Note: the PDK is modified. The flow below ran on ASAP7 with modified .lib files, in which the cells' delays, pin capacitances and power were randomly rescaled. The results are therefore not those of the original ASAP7. The other PDK files (.lef, .gds, wire RC) are unchanged.

$ cat config.mk
export PLATFORM = asap7
export DESIGN_NAME = match_event_logger_flat
export DESIGN_NICKNAME = d
export VERILOG_FILES = /design/src/rtl/match_log_pkg.sv /design/src/rtl/match_event_logger_if.sv /design/src/rtl/sync_fifo.sv /design/src/rtl/match_event_logger.sv /design/src/flat_wrapper.sv
export SDC_FILE = /design/constraint.sdc
export NUM_CORES = 1
export LEC_CHECK = 0
export BUFFER_PORTS_ARGS = -buffer_cell BUFx3_ASAP7_75t_R
export CAP_MARGIN = 40
export CORE_AREA = 0.5 0.5 17.5 21.9
export CORNER = TC
export DETAILED_ROUTE_END_ITERATION = 10
export DIE_AREA = 0 0 18 22.4
export PLACE_DENSITY = 0.58
export SYNTH_ARGS = -nofsm -noshare
export SYNTH_HDL_FRONTEND = slang
export SYNTH_SLANG_ARGS = --single-unit
export TC_NLDM_LIB_FILES = /design/modified/asap7sc7p5t_AO_RVT_TT_nldm_211120.lib /design/modified/asap7sc7p5t_INVBUF_RVT_TT_nldm_220122.lib /design/modified/asap7sc7p5t_OA_RVT_TT_nldm_211120.lib /design/modified/asap7sc7p5t_SIMPLE_RVT_TT_nldm_211120.lib /design/modified/asap7sc7p5t_SEQ_RVT_TT_nldm_220123.lib
$ cat constraint.sdc
# times in ps, capacitances in fF
create_clock -name clk -period 380 [get_ports clk]
set_clock_uncertainty 15 [all_clocks]
set_input_delay 76 -clock clk [delete_from_list [all_inputs] [get_ports clk]]
set_output_delay 76 -clock clk [all_outputs]
set_load 10 [all_outputs]
$ cat src/rtl/match_log_pkg.sv
// Shared defaults for the match event logger and its FIFO.
// The pointer width carries one wrap bit above the address so full and empty can be told apart.
package match_log_pkg;

    localparam int TS_W_DEF  = 16;
    localparam int CNT_W_DEF = 16;
    localparam int DEPTH_DEF = 8;

    function automatic int ptr_w(input int depth);
        return $clog2(depth) + 1;
    endfunction

endpackage

$ cat src/rtl/match_event_logger_if.sv
// Event stream from the logger to its consumer.
// Handshake: a transfer happens on a rising clk edge where evt_valid and evt_ready are both high;
// evt_valid never waits for evt_ready, and evt_ts is only meaningful while evt_valid is high.
interface match_event_logger_if #(
    parameter int TS_W = 16
) ();

    logic            evt_valid;
    logic            evt_ready;
    logic [TS_W-1:0] evt_ts;

    modport master (
        output evt_valid,
        output evt_ts,
        input  evt_ready
    );

    modport slave (
        input  evt_valid,
        input  evt_ts,
        output evt_ready
    );

endinterface

$ cat src/rtl/sync_fifo.sv
// Single-clock FIFO with wrap-bit pointers and no read bypass.
// A push into a full FIFO is accepted only when a pop frees a slot in the same cycle.
module sync_fifo
    import match_log_pkg::*;
#(
    parameter int W     = TS_W_DEF,
    parameter int DEPTH = DEPTH_DEF
) (
    input  logic         clk,
    input  logic         rst_n,
    input  logic         clr,
    input  logic         push,
    input  logic [W-1:0] din,
    input  logic         pop,
    output logic [W-1:0] dout,
    output logic         valid,
    output logic         full
);

    localparam int PW = ptr_w(DEPTH);
    localparam int AW = PW - 1;

    if (DEPTH < 2 || (DEPTH & (DEPTH - 1)) != 0) begin : g_bad_depth
        $error("sync_fifo: DEPTH must be a power of two and at least 2");
    end

    logic [W-1:0]  mem [DEPTH];
    logic [PW-1:0] wptr;
    logic [PW-1:0] rptr;
    logic          empty;
    logic          do_push;
    logic          do_pop;

    assign empty   = (wptr == rptr);
    assign full    = (wptr[PW-1] != rptr[PW-1]) && (wptr[AW-1:0] == rptr[AW-1:0]);
    assign do_pop  = pop && !empty;
    assign do_push = push && (!full || do_pop);
    assign valid   = !empty;
    assign dout    = mem[rptr[AW-1:0]];

    always_ff @(posedge clk or negedge rst_n) begin
        if (!rst_n) begin
            wptr <= '0;
            rptr <= '0;
        end else if (clr) begin
            wptr <= '0;
            rptr <= '0;
        end else begin
            if (do_push) wptr <= wptr + 1'b1;
            if (do_pop)  rptr <= rptr + 1'b1;
        end
    end

    // Storage is never reset; the pointers alone define what is live.
    always_ff @(posedge clk) begin
        if (do_push && !clr) mem[wptr[AW-1:0]] <= din;
    end

endmodule

$ cat src/rtl/match_event_logger.sv
// Timestamps rising edges of the detector match flag z and queues them for a consumer.
// Also keeps a saturating match count and a sticky overflow flag for dropped events.
module match_event_logger
    import match_log_pkg::*;
#(
    parameter int TS_W  = TS_W_DEF,
    parameter int CNT_W = CNT_W_DEF,
    parameter int DEPTH = DEPTH_DEF
) (
    input  logic                 clk,
    input  logic                 rst_n,
    input  logic                 z,
    input  logic                 clr,
    match_event_logger_if.master evt,
    output logic [CNT_W-1:0]     match_count,
    output logic                 overflow
);

    logic [TS_W-1:0] ts;
    logic            z_q;
    logic            evt_fire;
    logic            fifo_push;
    logic            fifo_pop;
    logic            fifo_full;
    logic            fifo_valid;
    logic [TS_W-1:0] fifo_dout;

    assign evt_fire  = z && !z_q;
    assign fifo_push = evt_fire && !clr;
    assign fifo_pop  = evt.evt_ready && fifo_valid && !clr;

    assign evt.evt_valid = fifo_valid;
    assign evt.evt_ts    = fifo_dout;

    sync_fifo #(
        .W     (TS_W),
        .DEPTH (DEPTH)
    ) u_fifo (
        .clk   (clk),
        .rst_n (rst_n),
        .clr   (clr),
        .push  (fifo_push),
        .din   (ts),
        .pop   (fifo_pop),
        .dout  (fifo_dout),
        .valid (fifo_valid),
        .full  (fifo_full)
    );

    // An event is dropped only when the FIFO is full and no pop frees a slot this cycle.
    always_ff @(posedge clk or negedge rst_n) begin
        if (!rst_n) begin
            ts          <= '0;
            z_q         <= 1'b0;
            match_count <= '0;
            overflow    <= 1'b0;
        end else if (clr) begin
            ts          <= '0;
            z_q         <= 1'b0;
            match_count <= '0;
            overflow    <= 1'b0;
        end else begin
            ts  <= ts + 1'b1;
            z_q <= z;
            if (evt_fire && (match_count != '1)) match_count <= match_count + 1'b1;
            if (evt_fire && fifo_full && !fifo_pop) overflow <= 1'b1;
        end
    end

endmodule

$ cat src/flat_wrapper.sv
// flat-port wrapper written by rule: the top's interface ports become plain ports
module match_event_logger_flat import match_log_pkg::*;
#(
    parameter int TS_W  = TS_W_DEF,
    parameter int CNT_W = CNT_W_DEF,
    parameter int DEPTH = DEPTH_DEF
)
  (clk, rst_n, z, clr, match_count, overflow, evt_evt_valid, evt_evt_ts, evt_evt_ready);
  match_event_logger_if #(.TS_W(TS_W)) evt_i ();
  input  logic clk;
  input  logic rst_n;
  input  logic z;
  input  logic clr;
  output logic [CNT_W-1:0] match_count;
  output logic overflow;
  output wire logic [$bits(evt_i.evt_valid)-1:0] evt_evt_valid;
  output wire logic [$bits(evt_i.evt_ts)-1:0] evt_evt_ts;
  input wire logic [$bits(evt_i.evt_ready)-1:0] evt_evt_ready;
  assign evt_evt_valid = evt_i.evt_valid;
  assign evt_evt_ts = evt_i.evt_ts;
  assign evt_i.evt_ready = evt_evt_ready;
  match_event_logger #(.TS_W(TS_W), .CNT_W(CNT_W), .DEPTH(DEPTH)) u_core (.clk(clk), .rst_n(rst_n), .z(z), .clr(clr), .evt(evt_i), .match_count(match_count), .overflow(overflow));
endmodule
$ cat asap7_excerpts/config.mk
# Some lines of asap7/config.mk
# A value set with ?= is a default, which the design's own settings replace.
export DONT_USE_CELLS          = *x1p*_ASAP7* *xp*_ASAP7*
export DONT_USE_CELLS          += SDF* ICG*
export MIN_ROUTING_LAYER       ?= M2
export MIN_CLK_ROUTING_LAYER   ?= M4
export MAX_ROUTING_LAYER       ?= M7
$ cat asap7_excerpts/tech.lef
# Some lines of asap7/lef/asap7_tech_1x_201209.lef
LAYER M1
  TYPE ROUTING ;
  DIRECTION VERTICAL ;
  PITCH 0.036 ;
  WIDTH 0.018 ;
END M1
LAYER M2
  TYPE ROUTING ;
  DIRECTION HORIZONTAL ;
  WIDTH 0.018 ;
  PITCH 0.045 0.036 ;
END M2
LAYER M3
  TYPE ROUTING ;
  DIRECTION VERTICAL ;
  PITCH 0.036 ;
  WIDTH 0.018 ;
END M3
LAYER M4
  TYPE ROUTING ;
  DIRECTION HORIZONTAL ;
  PITCH 0.048 ;
  WIDTH 0.024 ;
END M4
LAYER M5
  TYPE ROUTING ;
  DIRECTION VERTICAL ;
  PITCH 0.048 ;
  WIDTH 0.024 ;
END M5
LAYER M6
  TYPE ROUTING ;
  DIRECTION HORIZONTAL ;
  PITCH 0.064 ;
  WIDTH 0.032 ;
END M6
LAYER M7
  TYPE ROUTING ;
  DIRECTION VERTICAL ;
  PITCH 0.064 ;
  WIDTH 0.032 ;
  TYPE ROUTING ;
  DIRECTION VERTICAL ;
END M7
# Some lines of asap7/lef/asap7sc7p5t_28_R_1x_220121a.lef
SITE asap7sc7p5t
  CLASS CORE ;
  SIZE 0.054 BY 0.270 ;
END asap7sc7p5t
$ cat asap7_excerpts/setRC.tcl
# Some lines of asap7/setRC.tcl
# Resistance in kohm and capacitance in fF, per um of wire. Final timing uses extracted values instead.
set_layer_rc -layer M2 -resistance 4.62311E-02 -capacitance 1.84542E-01
set_layer_rc -layer M3 -resistance 3.63251E-02 -capacitance 1.53955E-01
set_layer_rc -layer M4 -resistance 2.03083E-02 -capacitance 1.89434E-01
set_layer_rc -layer M5 -resistance 1.93005E-02 -capacitance 1.71593E-01
set_layer_rc -layer M6 -resistance 1.18619E-02 -capacitance 1.76146E-01
set_layer_rc -layer M7 -resistance 1.25311E-02 -capacitance 1.47030E-01
set_wire_rc -signal -resistance 3.23151E-02 -capacitance 1.73323E-01
set_wire_rc -clock -resistance 5.13971E-02 -capacitance 1.44549E-01
$ cat asap7_excerpts/modified/cells.lib
/* Modified .lib (not the original ASAP7 values) */
/* Excerpt of the modified library that the flow read. Cells: for some kinds of gate, the type with
   the most total area after synthesis of run 1. It also covers part of the worst setup path after
   layout of run 1. Delay tables are given for some arcs of that path, cut to the rows and columns
   near its slews and loads. Of an arc's conditions, only those that set its delay on the path are
   kept. Further tables are examples, with their first few index points only. All files have the
   units and conditions of the first. Other cells, attributes and tables are omitted. */
/* /design/modified/asap7sc7p5t_AO_RVT_TT_nldm_211120.lib (modified) */
library (asap7sc7p5t_AO_RVT_TT_nldm_211120) {
  delay_model : table_lookup;
  capacitive_load_unit (1,ff);
  leakage_power_unit : "1pW";
  time_unit : "1ps";
  voltage_unit : "1V";
  nom_voltage : 0.7;
  lu_table_template (delay_template_7x7_x1) {
    variable_1 : input_net_transition;
    variable_2 : total_output_net_capacitance;
  }
  power_lut_template (power_template_7x7_x1) {
    variable_1 : input_transition_time;
    variable_2 : total_output_net_capacitance;
  }
  cell (AOI21x1_ASAP7_75t_R) {
    area : 0.11664;
    leakage_power () {
      value : 55.862;
    }
    pin (Y) {
      direction : output;
      function : "(!A1 * !B) + (!A2 * !B)";
      timing () {
        related_pin : "A1";
        timing_sense : negative_unate;
        timing_type : combinational;
        cell_rise (delay_template_7x7_x1) {
          index_1 ("5, 10");
          index_2 ("0.36, 0.72, 1.44");
          values ( \
            "6.57919, 7.80958, 10.1738", \
            "7.58344, 8.80216, 11.1805" \
          );
        }
      }
      internal_power () {
        related_pin : "B";
        when : "(!A1 * !A2)";
        rise_power (power_template_7x7_x1) {
          index_1 ("5, 10");
          index_2 ("0.36, 0.72");
          values ( \
            "0.243511, 0.2473", \
            "0.237996, 0.242708" \
          );
        }
      }
    }
    pin (A1) {
      direction : input;
      capacitance : 1.20152;
      rise_capacitance : 1.18674;
      fall_capacitance : 1.20152;
    }
    pin (A2) {
      direction : input;
      capacitance : 1.04035;
      rise_capacitance : 1.04035;
      fall_capacitance : 1.03946;
    }
    pin (B) {
      direction : input;
      capacitance : 1.22512;
      rise_capacitance : 1.22512;
      fall_capacitance : 1.22299;
    }
  }
}
/* /design/modified/asap7sc7p5t_INVBUF_RVT_TT_nldm_220122.lib (modified) */
library (asap7sc7p5t_INVBUF_RVT_TT_nldm_211120) {
  lu_table_template (delay_template_7x7_x1) {
    variable_1 : input_net_transition;
    variable_2 : total_output_net_capacitance;
  }
  cell (BUFx16f_ASAP7_75t_R) {
    area : 0.32076;
    pin (Y) {
      direction : output;
      function : "A";
      timing () {
        related_pin : "A";
        timing_sense : positive_unate;
        timing_type : combinational;
        cell_fall (delay_template_7x7_x1) {
          index_1 ("10, 20, 40");
          index_2 ("23.04, 46.08, 92.16");
          values ( \
            "23.7508, 29.1709, 39.0285", \
            "27.1401, 32.5638, 42.4553", \
            "33.3594, 38.7994, 48.64" \
          );
        }
      }
    }
    pin (A) {
      direction : input;
      capacitance : 2.45896;
      rise_capacitance : 2.45862;
      fall_capacitance : 2.45896;
    }
  }
  cell (BUFx2_ASAP7_75t_R) {
    area : 0.0729;
    leakage_power () {
      value : 77.7628;
    }
    pin (Y) {
      direction : output;
      function : "A";
    }
    pin (A) {
      direction : input;
      capacitance : 0.560993;
      rise_capacitance : 0.560993;
      fall_capacitance : 0.560941;
    }
  }
  cell (BUFx6f_ASAP7_75t_R) {
    area : 0.1458;
    pin (Y) {
      direction : output;
      function : "A";
      timing () {
        related_pin : "A";
        timing_sense : positive_unate;
        timing_type : combinational;
        cell_fall (delay_template_7x7_x1) {
          index_1 ("10, 20");
          index_2 ("2.88, 5.76, 11.52, 23.04, 46.08");
          values ( \
            "16.2709, 18.3413, 21.8073, 27.9911, 39.7895", \
            "19.5596, 21.6006, 25.067, 31.236, 43.0172" \
          );
        }
      }
    }
    pin (A) {
      direction : input;
      capacitance : 1.26301;
      rise_capacitance : 1.26177;
      fall_capacitance : 1.26301;
    }
  }
  cell (INVx1_ASAP7_75t_R) {
    area : 0.04374;
    leakage_power () {
      value : 26.6026;
    }
    pin (Y) {
      direction : output;
      function : "!A";
      timing () {
        related_pin : "A";
        timing_sense : negative_unate;
        timing_type : combinational;
        cell_rise (delay_template_7x7_x1) {
          index_1 ("5, 10");
          index_2 ("0.72, 1.44");
          values ( \
            "4.62779, 6.59364", \
            "5.82857, 7.78265" \
          );
        }
      }
    }
    pin (A) {
      direction : input;
      capacitance : 0.570334;
      rise_capacitance : 0.570334;
      fall_capacitance : 0.570075;
    }
  }
}
/* /design/modified/asap7sc7p5t_OA_RVT_TT_nldm_211120.lib (modified) */
library (asap7sc7p5t_OA_RVT_TT_nldm_211120) {
  lu_table_template (delay_template_7x7_x1) {
    variable_1 : input_net_transition;
    variable_2 : total_output_net_capacitance;
  }
  cell (OA211x2_ASAP7_75t_R) {
    area : 0.11664;
    pin (Y) {
      direction : output;
      function : "(A1 * B * C) + (A2 * B * C)";
      timing () {
        related_pin : "C";
        timing_sense : positive_unate;
        timing_type : combinational;
        when : "(A1 * A2 * B)";
        cell_fall (delay_template_7x7_x1) {
          index_1 ("10, 20, 40, 80");
          index_2 ("1.44, 2.88");
          values ( \
            "33.6237, 37.172", \
            "36.6305, 40.1749", \
            "43.3034, 46.8426", \
            "55.7594, 59.3563" \
          );
        }
      }
    }
    pin (A1) {
      direction : input;
      capacitance : 0.463687;
      rise_capacitance : 0.458967;
      fall_capacitance : 0.463687;
    }
    pin (A2) {
      direction : input;
      capacitance : 0.491063;
      rise_capacitance : 0.490818;
      fall_capacitance : 0.491063;
    }
    pin (B) {
      direction : input;
      capacitance : 0.374121;
      rise_capacitance : 0.374121;
      fall_capacitance : 0.368172;
    }
    pin (C) {
      direction : input;
      capacitance : 0.384231;
      rise_capacitance : 0.384231;
      fall_capacitance : 0.376063;
    }
  }
  cell (OA21x2_ASAP7_75t_R) {
    area : 0.10206;
    leakage_power () {
      value : 80.0199;
    }
    pin (Y) {
      direction : output;
      function : "(A1 * B) + (A2 * B)";
      timing () {
        related_pin : "B";
        timing_sense : positive_unate;
        timing_type : combinational;
        when : "(A1 * !A2)";
        cell_fall (delay_template_7x7_x1) {
          index_1 ("5, 10, 20");
          index_2 ("1.44, 2.88");
          values ( \
            "14.7107, 17.31", \
            "16.2778, 18.8746", \
            "19.4075, 22.0044" \
          );
        }
      }
    }
    pin (A1) {
      direction : input;
      capacitance : 0.52695;
      rise_capacitance : 0.519788;
      fall_capacitance : 0.52695;
    }
    pin (A2) {
      direction : input;
      capacitance : 0.555646;
      rise_capacitance : 0.554728;
      fall_capacitance : 0.555646;
    }
    pin (B) {
      direction : input;
      capacitance : 0.544021;
      rise_capacitance : 0.544021;
      fall_capacitance : 0.536855;
    }
  }
}
/* /design/modified/asap7sc7p5t_SIMPLE_RVT_TT_nldm_211120.lib (modified) */
library (asap7sc7p5t_SIMPLE_RVT_TT_nldm_211120) {
  lu_table_template (delay_template_7x7_x1) {
    variable_1 : input_net_transition;
    variable_2 : total_output_net_capacitance;
  }
  power_lut_template (power_template_7x7_x1) {
    variable_1 : input_transition_time;
    variable_2 : total_output_net_capacitance;
  }
  cell (AND3x1_ASAP7_75t_R) {
    area : 0.08748;
    leakage_power () {
      value : 61.4636;
    }
    pin (Y) {
      direction : output;
      function : "(A * B * C)";
      timing () {
        related_pin : "A";
        timing_sense : positive_unate;
        timing_type : combinational;
        cell_rise (delay_template_7x7_x1) {
          index_1 ("5, 10, 20");
          index_2 ("0.72, 1.44, 2.88");
          values ( \
            "15.3322, 17.9799, 22.5079", \
            "16.2393, 18.9201, 23.3961", \
            "18.2456, 20.8493, 25.3694" \
          );
        }
      }
    }
    pin (A) {
      direction : input;
      capacitance : 0.778477;
      rise_capacitance : 0.777615;
      fall_capacitance : 0.778477;
    }
    pin (B) {
      direction : input;
      capacitance : 0.72998;
      rise_capacitance : 0.72998;
      fall_capacitance : 0.714253;
    }
    pin (C) {
      direction : input;
      capacitance : 0.729023;
      rise_capacitance : 0.729023;
      fall_capacitance : 0.711846;
    }
  }
  cell (NAND2x1_ASAP7_75t_R) {
    area : 0.08748;
    leakage_power () {
      value : 75.7255;
    }
    pin (Y) {
      direction : output;
      function : "(!A) + (!B)";
      timing () {
        related_pin : "A";
        timing_sense : negative_unate;
        timing_type : combinational;
        cell_rise (delay_template_7x7_x1) {
          index_1 ("5, 10, 20");
          index_2 ("0.72, 1.44, 2.88");
          values ( \
            "10.5846, 13.6081, 19.5053", \
            "12.3343, 15.4571, 21.3345", \
            "16.0657, 19.1296, 25.0799" \
          );
        }
      }
      internal_power () {
        related_pin : "B";
        rise_power (power_template_7x7_x1) {
          index_1 ("5, 10");
          index_2 ("0.72, 1.44");
          values ( \
            "0.244308, 0.254026", \
            "0.234696, 0.242311" \
          );
        }
      }
    }
    pin (A) {
      direction : input;
      capacitance : 1.01989;
      rise_capacitance : 1.01989;
      fall_capacitance : 0.98259;
    }
    pin (B) {
      direction : input;
      capacitance : 1.02004;
      rise_capacitance : 1.01851;
      fall_capacitance : 1.02004;
    }
  }
  cell (NOR2x1_ASAP7_75t_R) {
    area : 0.08748;
    leakage_power () {
      value : 41.0314;
    }
    pin (Y) {
      direction : output;
      function : "(!A * !B)";
      timing () {
        related_pin : "A";
        timing_sense : negative_unate;
        timing_type : combinational;
        cell_rise (delay_template_7x7_x1) {
          index_1 ("5, 10");
          index_2 ("0.72, 1.44, 2.88");
          values ( \
            "5.69764, 7.42002, 10.8131", \
            "6.6207, 8.35668, 11.7674" \
          );
        }
      }
    }
    pin (A) {
      direction : input;
      capacitance : 1.19162;
      rise_capacitance : 1.14685;
      fall_capacitance : 1.19162;
    }
    pin (B) {
      direction : input;
      capacitance : 1.21044;
      rise_capacitance : 1.21044;
      fall_capacitance : 1.2075;
    }
  }
  cell (OR3x1_ASAP7_75t_R) {
    area : 0.08748;
    leakage_power () {
      value : 62.2355;
    }
    pin (Y) {
      direction : output;
      function : "(A) + (B) + (C)";
      timing () {
        related_pin : "C";
        timing_sense : positive_unate;
        timing_type : combinational;
        cell_fall (delay_template_7x7_x1) {
          index_1 ("5, 10, 20");
          index_2 ("0.72, 1.44");
          values ( \
            "23.4869, 26.49", \
            "24.4222, 27.4435", \
            "26.1765, 29.1936" \
          );
        }
      }
    }
    pin (A) {
      direction : input;
      capacitance : 0.544188;
      rise_capacitance : 0.544188;
      fall_capacitance : 0.542259;
    }
    pin (B) {
      direction : input;
      capacitance : 0.508817;
      rise_capacitance : 0.498404;
      fall_capacitance : 0.508817;
    }
    pin (C) {
      direction : input;
      capacitance : 0.50908;
      rise_capacitance : 0.497695;
      fall_capacitance : 0.50908;
    }
  }
  cell (TIEHIx1_ASAP7_75t_R) {
    area : 0.04374;
    leakage_power () {
      value : 0.666393;
    }
    pin (H) {
      direction : output;
      function : "1";
    }
  }
  cell (XNOR2x2_ASAP7_75t_R) {
    area : 0.16038;
    leakage_power () {
      value : 139.557;
    }
    pin (Y) {
      direction : output;
      function : "(A * B) + (!A * !B)";
      timing () {
        related_pin : "A";
        timing_sense : positive_unate;
        timing_type : combinational;
        when : "B";
        cell_rise (delay_template_7x7_x1) {
          index_1 ("5, 10");
          index_2 ("1.44, 2.88");
          values ( \
            "18.0987, 21.1532", \
            "19.053, 22.107" \
          );
        }
      }
    }
    pin (A) {
      direction : input;
      capacitance : 1.00183;
      rise_capacitance : 0.997445;
      fall_capacitance : 1.00183;
    }
    pin (B) {
      direction : input;
      capacitance : 0.968558;
      rise_capacitance : 0.968558;
      fall_capacitance : 0.860843;
    }
  }
}
/* /design/modified/asap7sc7p5t_SEQ_RVT_TT_nldm_220123.lib (modified) */
library (asap7sc7p5t_SEQ_RVT_TT_nldm_220123) {
  lu_table_template (delay_template_7x7) {
    variable_1 : input_net_transition;
    variable_2 : total_output_net_capacitance;
  }
  power_lut_template (passive_power_template_7x1) {
    variable_1 : input_transition_time;
  }
  cell (DFFASRHQNx1_ASAP7_75t_R) {
    area : 0.37908;
    pin (QN) {
      direction : output;
      function : "IQN";
      timing () {
        related_pin : "CLK";
        timing_sense : non_unate;
        timing_type : rising_edge;
        cell_fall (delay_template_7x7) {
          index_1 ("5, 10, 20, 40");
          index_2 ("0.72, 1.44, 2.88");
          values ( \
            "35.0519, 38.9491, 45.0348", \
            "36.1986, 40.1048, 46.1934", \
            "38.4481, 42.3553, 48.4452", \
            "42.2389, 46.1509, 52.2425" \
          );
        }
      }
    }
    pin (CLK) {
      direction : input;
      capacitance : 0.527705;
      rise_capacitance : 0.527705;
      fall_capacitance : 0.525649;
    }
    pin (D) {
      direction : input;
      capacitance : 0.640314;
      rise_capacitance : 0.640314;
      fall_capacitance : 0.636981;
    }
    pin (RESETN) {
      direction : input;
      capacitance : 0.843361;
      rise_capacitance : 0.843361;
      fall_capacitance : 0.840549;
    }
    pin (SETN) {
      direction : input;
      capacitance : 1.23057;
      rise_capacitance : 1.22805;
      fall_capacitance : 1.23057;
    }
    ff (IQN,IQNN) {
      clear : "!SETN";
      clocked_on : "CLK";
      next_state : "!D";
      preset : "!RESETN";
    }
  }
  cell (DFFHQNx1_ASAP7_75t_R) {
    area : 0.2916;
    leakage_power () {
      value : 101.084;
    }
    pin (QN) {
      direction : output;
      function : "IQN";
    }
    pin (CLK) {
      direction : input;
      capacitance : 0.541199;
      rise_capacitance : 0.540892;
      fall_capacitance : 0.541199;
      internal_power () {
        when : "(!D * !QN)";
        fall_power (passive_power_template_7x1) {
          index_1 ("5, 10, 20");
          values ( \
            "0.516453, 0.513365, 0.508055" \
          );
        }
      }
    }
    pin (D) {
      direction : input;
      capacitance : 0.637057;
      rise_capacitance : 0.637057;
      fall_capacitance : 0.633505;
    }
    ff (IQN,IQNN) {
      clocked_on : "CLK";
      next_state : "!D";
    }
  }
}
Results with the modified .lib:
Cells and area after synthesis of run 1, for the excerpt's cell types
Instances and area
  DFFHQNx1: count 128, total area 37.325 um2
  DFFASRHQNx1: count 42, total area 15.921 um2
  AOI21x1: count 93, total area 10.848 um2
  NAND2x1: count 95, total area 8.311 um2
  OA21x2: count 74, total area 7.552 um2
  OA211x2: count 56, total area 6.532 um2
  AND3x1: count 71, total area 6.211 um2
  BUFx2: count 66, total area 4.811 um2
  INVx1: count 94, total area 4.112 um2
  OR3x1: count 32, total area 2.799 um2
  NOR2x1: count 21, total area 1.837 um2
  XNOR2x2: count 7, total area 1.123 um2
  BUFx6f: count 4, total area 0.583 um2
  TIEHIx1: count 1, total area 0.044 um2
  types not in the excerpt (19): count 151, total area 15.688 um2
  all cells: count 935, total area 123.697 um2

Worst setup path after layout of run 1, arc by arc
Loads are pin plus wire capacitance. Wire resistance can move a delay away from a plain table lookup.
Launch
  path kind: register to output
  clock arrival at the launching flip-flop: 87.3 ps
Arc by arc
  DFFASRHQNx1: arc CLK to QN, edge in and out rise to fall, wire delay to the input 0.0 ps, input transition 13.5 ps, load capacitance 1.29 fF, arc delay 40.1 ps, output arrival 127.4 ps
  BUFx6f: arc A to Y, edge in and out fall to fall, wire delay to the input 0.1 ps, input transition 17.6 ps, load capacitance 14.46 fF, arc delay 24.7 ps, output arrival 152.2 ps
  BUFx16f: arc A to Y, edge in and out fall to fall, wire delay to the input 1.0 ps, input transition 21.6 ps, load capacitance 23.87 fF, arc delay 24.2 ps, output arrival 177.4 ps
  OA211x2: arc C to Y, edge in and out fall to fall, wire delay to the input 9.9 ps, input transition 35.6 ps, load capacitance 0.62 fF, arc delay 39.8 ps, output arrival 227.1 ps
  OR3x1: arc C to Y, edge in and out fall to fall, wire delay to the input 0.1 ps, input transition 11.0 ps, load capacitance 0.77 fF, arc delay 24.8 ps, output arrival 252.0 ps
  OA21x2: arc B to Y, edge in and out fall to fall, wire delay to the input 0.1 ps, input transition 10.9 ps, load capacitance 2.08 fF, arc delay 17.5 ps, output arrival 269.5 ps
  BUFx6f: arc A to Y, edge in and out fall to fall, wire delay to the input 0.6 ps, input transition 12.5 ps, load capacitance 10.21 fF, arc delay 21.2 ps, output arrival 291.3 ps
End of the path
  arrival: 292.4 ps
  required time: 289.0 ps
  slack: -3.4 ps

Results with the modified .lib:
==> impl_metrics.csv, run 1 <==
group,metric,value,unit
critical_path,cp.required,289,ps
critical_path,cpPeakStageDelay,40,ps
final_layout,fin_util,0.382,
timing,period_minus_slack,383,ps
synth,synthCells,935,
power_and_ir_drop,clkPwrFrac,0.348,
critical_path,start_kind,"flip-flop",
status,status,"finished, violations left",
global_routing,grt_pass1_vias,7410,
power_and_ir_drop,power_density,11900,nW/um^2
timing,hold_ws,-0.164,ps
critical_path,cp_cell_sequence,"BUFx6f, BUFx16f, OA211x2, OR3x1, OA21x2, BUFx6f",
route,via_per_inst,7.18,
critical_path,rr_endpoint,"u_core.u_fifo.mem[4][8]",
critical_path,r2r_cells,6,
power_and_ir_drop,peakVddDrop,5.01,mV
final_layout,drive_gt1_frac,0.301,
timing,final_hold_viol_count,1,
power_and_ir_drop,internal-power,1.09,mW
synth,synth_flop_cell,"DFFHQNx1",
power_and_ir_drop,p_switching,0.554,mW
placement,place_congestion,0.540,
placement,port_buffers,38,
final_layout,areaGrowthSynthToFinish,11.8,%
clock_network,clkLatencyLatePin,88,ps
clock_network,cts_sinks,170,
synth,avgSynthCellArea,0.132,sq um
critical_path,cpLargestDelayFamily,"buffers and inverters",
final_layout,nNetsFinal,978,
synth,ys.warnings.count,1,
hold_path,hold_path_class,"in2async",
critical_path,reg2reg_from,"u_core.u_fifo.rptr[0]",
synth,yosysUniqueCellTypes,33,
critical_path,slowest_stage,"DFFASRHQNx1",
synth,synth-async-reset-ratio,0.247,
floorplan,row_count,79,
critical_path,worstPathMaxFanout,25,
global_routing,grt_pass1_wl,4000,um
synth,synth_commonest_cells,"DFFHQNx1 (128), NAND2x1 (95), INVx1 (94), AOI21x1 (93), OA21x2 (74)",
final_layout,fin_cells,1144,
clock_network,htreeDepth,4,
global_routing,gr-total-overflow,0,
route,drt.antenna.violating_nets,0,
placement,hpwl,1640,um
status,violations,"hold timing, setup timing",
route,vias,8219,
power_and_ir_drop,p_comb_frac,0.281,
placement,dp.cells,1104,
global_routing,grt_util_m2,0.185,
timing,drv_slew,0,
critical_path,cp.arrival,292,ps
critical_path,cp.buffers_inverters,3,
floorplan,start_util,0.342,
route,drc,0,
clock_network,cts_tree,"built",
clock_network,clk_pin_slew,14,ps
clock_network,cts_buffers,17,
timing,setup_viol,3,
synth,ys_seq_elements,170,
timing,tightest_slew,195,ps
route,wl,2660,um
power_and_ir_drop,p_seq_frac,0.371,
global_routing,grtUsagem4,0.0175,
timing,finalSetupTns,-5.50,ps
power_and_ir_drop,total_power,1.65,mW
clock_network,cts-root-buf,"BUFx8",
placement,dp_slack,64.1,ps
critical_path,critPathMostFrequentCell,"BUFx6f",
floorplan,die_w,18,um
critical_path,crit_type,"reg2out",
critical_path,crit_path_end_kind,"output port",
power_and_ir_drop,p_sw_frac,0.336,
global_routing,use_m3,0.165,
synth,synth_top_area_cell,"DFFHQNx1",
timing,slew-limit-headroom,0.392,
critical_path,r2r_slack,40,ps
synth,synth.top_cell.area_share,0.302,
synth,netlist_area,124,sq um
clock_network,clockBufferDepth,2,
floorplan,num_io_pins,39,
timing,rsz0062_at_grt,"yes",
final_layout,antenna_cells,0,
global_routing,busiest_layer,"M2",
timing,fin_ws,-3.44,ps
global_routing,track_usage,0.0801,
synth,yosysSeqAreaShare,0.430,
floorplan,core_area,362,sq um
power_and_ir_drop,p_leak,68.2,nW
route,avgRoutedWirePerCell,2.33,um
timing,period_share,1.01,
synth,yosys.cell_count.top_type,"DFFHQNx1",
floorplan,die-height,22.4,um
run,cap_violations,0,
route,drt_iter0_drc,169,
timing,timing.fmax,2.61,GHz
global_routing,grt_max_degree,57,
route,first_pass_iters,4,
floorplan,dieArea,403,sq um
synth,synth_top_cells_by_area,"DFFHQNx1 (30%), DFFASRHQNx1 (13%), AOI21x1 (8.8%), NAND2x1 (6.7%), OA21x2 (6.1%)",
through the flow:
| step | hold slack (ps) | cell area (sq um) |
|---|---|---|
| 4_1_cts | 8.82 | 136 |
| 3_3_place_gp | 20.9 | 128 |
| 6_report | -0.164 | 138 |
| 5_1_grt | 1.05 | 138 |
| 2_1_floorplan | 19.8 | 125 |
| 3_5_place_dp | 21.0 | 128 |
final cells by class:
type	instances	area, sq um
clock buffers	17	5.31
tie cells	42	1.84
clock inverters	15	2.22
inverters	94	4.17
repair buffers	66	7.90
fillers	1768	223
flip-flops and latches	170	53.2
multi-input cells	582	59.0
well taps	158	4.61
routing by layer:
layer	routed length [um]	part of all wire	up-vias
M4	167	0.063	46
M6	0	0	0
M7	0	0	-
M1	-	-	3148
M3	1370	0.51	349
M2	1070	0.40	4676
M5	63	0.024	0
registers in the layout, summed over array words and instances (netlist names):
name	count
u_core.ts	16
u_core.u_fifo.wptr	4
u_core.u_fifo.mem	128
u_core.z_q	1
u_core.overflow	1
u_core.match_count	16
u_core.u_fifo.rptr	4
kinds of logic after synthesis:
kind of cell	synth area share
AND/OR/NAND/NOR	0.209
AO/OA/AOI/OAI	0.246
buffers and inverters	0.0938
flip-flops	0.430
XOR/XNOR	0.0197
other	0.000354
worst max path at each step:
| stage | end | cells past startpoint | start |
|---|---|---|---|
| finish | evt_evt_ts[6] | 6 | u_core.u_fifo.rptr[1] |
| global route | evt_evt_ts[6] | 6 | u_core.u_fifo.rptr[1] |
| CTS | evt_evt_ts[7] | 6 | u_core.u_fifo.rptr[1] |
| detailed placement | u_core.u_fifo.mem[4][15] | 6 | u_core.u_fifo.rptr[0] |
| global placement | u_core.u_fifo.mem[4][8] | 6 | u_core.u_fifo.rptr[0] |
| floorplan | evt_evt_ts[10] | 7 | u_core.u_fifo.rptr[0] |
power groups by stage:
stage                     Clock, mW  Sequential (mW)  Combinational [mW]
final                         0.573            0.610               0.463
after detailed placement          0            0.622               0.426
after global routing          0.594            0.614               0.481
after floorplan                   0            0.614               0.373
after CTS                     0.577            0.611               0.430
after global placement            0            0.622               0.424
repair_timing:
action / in CTS / in global routing
setup endpoints to repair: 16 / 16
pin swaps: 0 / 2
setup buffers: 1 / 1
gates cloned: 1 / 4
hold endpoints to repair: 1 / 0
hold buffers: 1 / 0
resized for setup: 10 / 52
layout by cell type, fill, tap and decap left out, types with 2 or more instances in the layout:
cell type	n
TIEHIx1	42
NOR2x1	21
AOI21x1	93
AO21x1	40
BUFx6f	23
BUFx16f	17
XOR2x2	6
OR5x1	3
CKINVDCx8	2
BUFx12f	3
AND5x1	4
INVx1	91
OR2x2	4
XNOR2x2	7
AND3x1	71
BUFx3	36
AND2x2	41
INVx2	6
NAND2x2	7
INVx4	2
INVx3	2
OR3x1	32
DFFASRHQNx1	42
NOR3x1	2
DFFHQNx1	128
OAI21x1	15
OA211x2	56
OR4x1	8
NAND2x1	91
INVx5	3
XOR2x1	2
OA21x2	74
Note: power is estimated with default switching activity, not from simulation.
==> inputs of run 2 (changes only) <==
CORE_AREA = 0.5 0.5 20.5 25.7   (was 0.5 0.5 17.5 21.9)
CTS_CLUSTER_SIZE = 25   (was unset)
DIE_AREA = 0 0 21 26.2   (was 0 0 18 22.4)
PLACE_DENSITY = 0.47   (was 0.58)
clock period = 450 ps   (was 380 ps; I/O delays follow)
Results with the modified .lib:
==> impl_metrics.csv, run 2 (synthesized netlist as in run 1, its figures left out) <==
group,metric,value,unit
status,status,"completed",
clock_network,cts_setup_buffers,0,
final_layout,fill_cells,2198,
timing,period_minus_slack,420,ps
timing,rsz0062_at_grt,"no",
floorplan,num_io_pins,39,
floorplan,die_w,21,um
run,cap_violations,0,
power_and_ir_drop,peakVddDrop,4.32,mV
floorplan,row_count,93,
route,wl,2800,um
global_routing,grt_pass1_vias,7406,
timing,setup_viol,0,
critical_path,cp_cell_sequence,"BUFx12f, OA211x2, OR3x1, OA21x2, BUFx3",
floorplan,core_area,500,sq um
final_layout,nNetsFinal,963,
route,vias,8036,
critical_path,cp.required,345,ps
timing,drv_slew,0,
global_routing,gr-total-overflow,0,
final_layout,final_area,135,sq um
global_routing,grt_pass1_wl,4210,um
placement,port_buffers,38,
route,wl_m3,1450,um
clock_network,cts_tree,"built",
clock_network,cts-root-buf,"BUFx8",
critical_path,cp.buffers_inverters,2,
hold_path,hold_path_class,"in2reg",
clock_network,clk_pin_slew,13,ps
timing,final_hold_viol_count,0,
route,avgRoutedWirePerCell,2.42,um
clock_network,htreeDepth,4,
route,via_per_inst,6.95,
timing,finalSetupTns,0,ps
critical_path,crit_type,"reg2out",
placement,place_congestion,0.518,
clock_network,ctsResizeCount,0,
final_layout,drive_gt1_frac,0.283,
clock_network,cts_buffers,17,
route,drc,0,
final_layout,mostFrequentLayoutCells,"DFFHQNx1 (128), NAND2x1 (95), INVx1 (94), AOI21x1 (93), OA21x2 (74)",
timing,period_share,0.933,
power_and_ir_drop,power_density,10000,nW/um^2
clock_network,clkLatencyLatePin,76,ps
placement,placedInstanceArea,128,sq um
critical_path,start_kind,"flip-flop",
route,first_pass_iters,4,
final_layout,areaGrowthSynthToFinish,9.48,%
clock_network,hold_buffers,0,
floorplan,start_util,0.247,
floorplan,dieArea,550,sq um
final_layout,antenna_cells,0,
critical_path,cp.arrival,315,ps
timing,timing.fmax,2.38,GHz
power_and_ir_drop,p_leak,63.7,nW
route,top_layer,"M5",
global_routing,track_usage,0.0636,
critical_path,slowest_stage,"OA211x2",
clock_network,clockBufferDepth,2,
placement,hpwl,1750,um
timing,tightest_slew,162,ps
timing,slew-limit-headroom,0.493,
final_layout,largest_reg_flops,128,
route,drt.antenna.violating_nets,0,
critical_path,cpPeakStageDelay,58,ps
critical_path,crit_path_end_kind,"output port",
critical_path,cpLargestDelayFamily,"compound AO/OA/AOI/OAI gates",
route,wirelength_m2,1180,um
route,drt_iter0_drc,142,
critical_path,worstPathMaxFanout,94,
floorplan,die-height,26.2,um
route,dr_wl_m4,121,um
final_layout,final_common_cell,"DFFHQNx1",
global_routing,grt_max_degree,95,
clock_network,cts_sinks,170,
run 2: changes by cell type in the layout (fill, tap and decap cells not counted), moves of 3 or more:
cell | before | now
BUFx3 | 36 | 50
BUFx6f | 23 | 0
INVx2 | 6 | 2
INVx1 | 91 | 94
NAND2x2 | 7 | 3
NAND2x1 | 91 | 95
run 2: path summary, 6_finish.rpt:
path	startpoint	endpoint	slack (ps)	cells past startpoint
hold reg to reg	u_core.u_fifo.mem[3][6]	u_core.u_fifo.mem[3][6]	21	1
setup reg to reg	u_core.u_fifo.rptr[1]	u_core.u_fifo.mem[0][2]	106	6
hold / removal	clr	u_core.match_count[15]	19	2
min in group asynchronous	rst_n	u_core.match_count[9]	25	1
max in group asynchronous	rst_n	u_core.ts[5]	344	1
setup / recovery	u_core.u_fifo.rptr[1]	evt_evt_ts[6]	30	5
run 2: metrics by stage:
stage | instances | hold WS (ps) | util | worst slack, ps | power, mW
2_1_floorplan | 976 | 19.8 | - | 132 | 0.834
3_3_place_gp | 1125 | 21.0 | 0.256 | 98.1 | 0.885
3_5_place_dp | 1125 | 21.0 | 0.256 | 95.7 | 0.886
4_1_cts | 1157 | 13.7 | 0.271 | 38.6 | 1.37
5_1_grt | 1157 | 15.7 | 0.271 | 28.5 | 1.40
6_report | 1157 | 18.5 | 0.271 | 30.0 | 1.36
run 2: cell type report:
class                      count  area, sq um  area share
sequential                   170         53.2       0.393
tie                           42         1.84      0.0136
clock buffer                  18         5.38      0.0397
timing repair buffer          51         4.64      0.0342
clock inverter                14         1.98      0.0146
tap                          186         5.42      0.0401
inverter                      94         4.11      0.0304
multi-input combinational    582         58.8       0.434
run 2: per-layer routing:
layer  global-route usage  vias up
M7                      0        -
M6                      0        0
M5                 0.0172        0
M4                 0.0136       33
M3                  0.133      241
M2                  0.145     4645
M1                      -     3117
run 2: power by group:
group / switching (mW) / total (mW) / internal, mW
Sequential: 0.0515 / 0.517 / 0.465
Clock: 0.227 / 0.489 / 0.262
Combinational: 0.184 / 0.355 / 0.171
Total: 0.462 / 1.36 / 0.898
==> inputs of run 3 (changes only) <==
CTS_BUF_LIST = BUFx16f_ASAP7_75t_R   (was unset)
Results with the modified .lib:
==> impl_metrics.csv, run 3 (synthesized netlist as in run 1, its figures left out) <==
group,metric,value,unit
timing,final_hold_viol_count,0,
critical_path,cp.required,345,ps
clock_network,ctsResizeCount,0,
timing,timing.fmax,2.26,GHz
power_and_ir_drop,p_sw_frac,0.338,
route,drt.antenna.violating_nets,0,
power_and_ir_drop,p_leak,63.7,nW
timing,setup_viol,0,
route,drc,0,
power_and_ir_drop,p_switching,0.463,mW
clock_network,htreeDepth,4,
route,avgRoutedWirePerCell,2.42,um
route,first_pass_iters,4,
floorplan,die_w,21,um
timing,tightest_slew,199,ps
status,status,"completed",
global_routing,grt_pass1_vias,7404,
critical_path,crit_path_end_kind,"output port",
floorplan,core_area,500,sq um
critical_path,worstPathMaxFanout,94,
final_layout,areaGrowthSynthToFinish,9.52,%
critical_path,start_kind,"flip-flop",
power_and_ir_drop,clkPwrFrac,0.362,
global_routing,gr-total-overflow,0,
final_layout,nNetsFinal,963,
critical_path,crit_type,"reg2out",
final_layout,mostFrequentLayoutCells,"DFFHQNx1 (128), INVx1 (95), NAND2x1 (95), AOI21x1 (93), OA21x2 (74)",
timing,slew-limit-headroom,0.378,
global_routing,grt_pass1_wl,4210,um
clock_network,clk_pin_slew,13,ps
route,wl,2800,um
critical_path,cp.arrival,337,ps
power_and_ir_drop,internal-power,0.904,mW
timing,drv_slew,0,
floorplan,start_util,0.247,
floorplan,row_count,93,
clock_network,cts_buffers,17,
timing,finalSetupTns,0,ps
timing,period_minus_slack,442,ps
clock_network,hold_buffers,0,
placement,hpwl,1750,um
clock_network,cts_setup_buffers,0,
clock_network,clockBufferDepth,2,
clock_network,cts_tree,"built",
route,via_per_inst,6.94,
power_and_ir_drop,power_density,10100,nW/um^2
final_layout,final_common_cell,"DFFHQNx1",
power_and_ir_drop,peakVddDrop,3.44,mV
run,cap_violations,0,
power_and_ir_drop,p_seq_frac,0.378,
placement,port_buffers,38,
timing,rsz0062_at_grt,"no",
floorplan,num_io_pins,39,
clock_network,cts_sinks,170,
floorplan,dieArea,550,sq um
clock_network,cts-root-buf,"BUFx16f",
power_and_ir_drop,total_power,1.37,mW
floorplan,die-height,26.2,um
timing,period_share,0.982,
clock_network,clkLatencyLatePin,59,ps
hold_path,hold_path_class,"reg2reg",
final_layout,largest_reg_flops,128,
route,vias,8034,
global_routing,grt_max_degree,95,
route,drt_iter0_drc,151,
placement,place_congestion,0.518,
final_layout,antenna_cells,0,
global_routing,track_usage,0.0637,
final_layout,drive_gt1_frac,0.282,
power_and_ir_drop,p_comb_frac,0.260,
## run 3: cell count changes in the layout (fill, tap and decap cells not counted), sizes merged
cell / change
BUF: -1
INV: +1
## run 3: layout make-up
| class | instances | area, sq um |
|---|---|---|
| multi-input cells | 582 | 58.8 |
| fillers | 2198 | 365 |
| clock buffers | 17 | 5.45 |
| tie cells | 42 | 1.84 |
| repair buffers | 51 | 4.58 |
| well taps | 186 | 5.42 |
| clock inverters | 15 | 2.03 |
| inverters | 94 | 4.11 |
| flip-flops and latches | 170 | 53.2 |
## run 3: worst max-delay path: stages (launching register included)
cell and delay (ps):
DFFASRHQNx1 43, BUFx10 35, OA211x2 75, OR3x1 25, OA21x2 16, BUFx3 26
## run 3: routing by layer
| metal | GRT usage | routed length (um) | vias up |
|---|---|---|---|
| M7 | 0 | 0 | - |
| M6 | 0 | 0 | 0 |
| M5 | 0.0172 | 47 | 0 |
| M4 | 0.0136 | 123 | 33 |
| M3 | 0.133 | 1450 | 259 |
| M2 | 0.145 | 1180 | 4625 |
| M1 | - | - | 3117 |
## run 3: path summary, 6_finish.rpt
path                                               start                       end  slack, ps  cells past startpoint
worst max-delay path               u_core.u_fifo.rptr[1]            evt_evt_ts[14]          8                      5
worst min-delay path            u_core.u_fifo.mem[3][14]  u_core.u_fifo.mem[3][14]         21                      1
worst max register to register     u_core.u_fifo.rptr[1]   u_core.u_fifo.mem[0][3]        105                      6
worst min register to register  u_core.u_fifo.mem[3][14]  u_core.u_fifo.mem[3][14]         21                      1
max in group asynchronous                          rst_n              u_core.ts[4]        330                      1
min in group asynchronous                          rst_n     u_core.match_count[9]         43                      1
## run 3: through the flow
step,cell area (sq um),hold WS (ps),utilization,worst slack [ps],std cells
floorplan,125,19.8,-,132,976
global placement,128,21.0,0.256,98.1,1125
detailed placement,128,21.0,0.256,95.7,1125
CTS,135,21.0,0.271,55.1,1157
global route,135,22.0,0.271,16.0,1157
finish,135,20.8,0.271,8.28,1157
## run 3: power by group through the flow
stage / logic [mW] / registers, mW / clock network, mW
floorplan: 0.315 / 0.519 / 0
global placement: 0.357 / 0.527 / 0
detailed placement: 0.358 / 0.528 / 0
CTS: 0.359 / 0.518 / 0.502
global route: 0.371 / 0.520 / 0.516
finish: 0.355 / 0.517 / 0.495
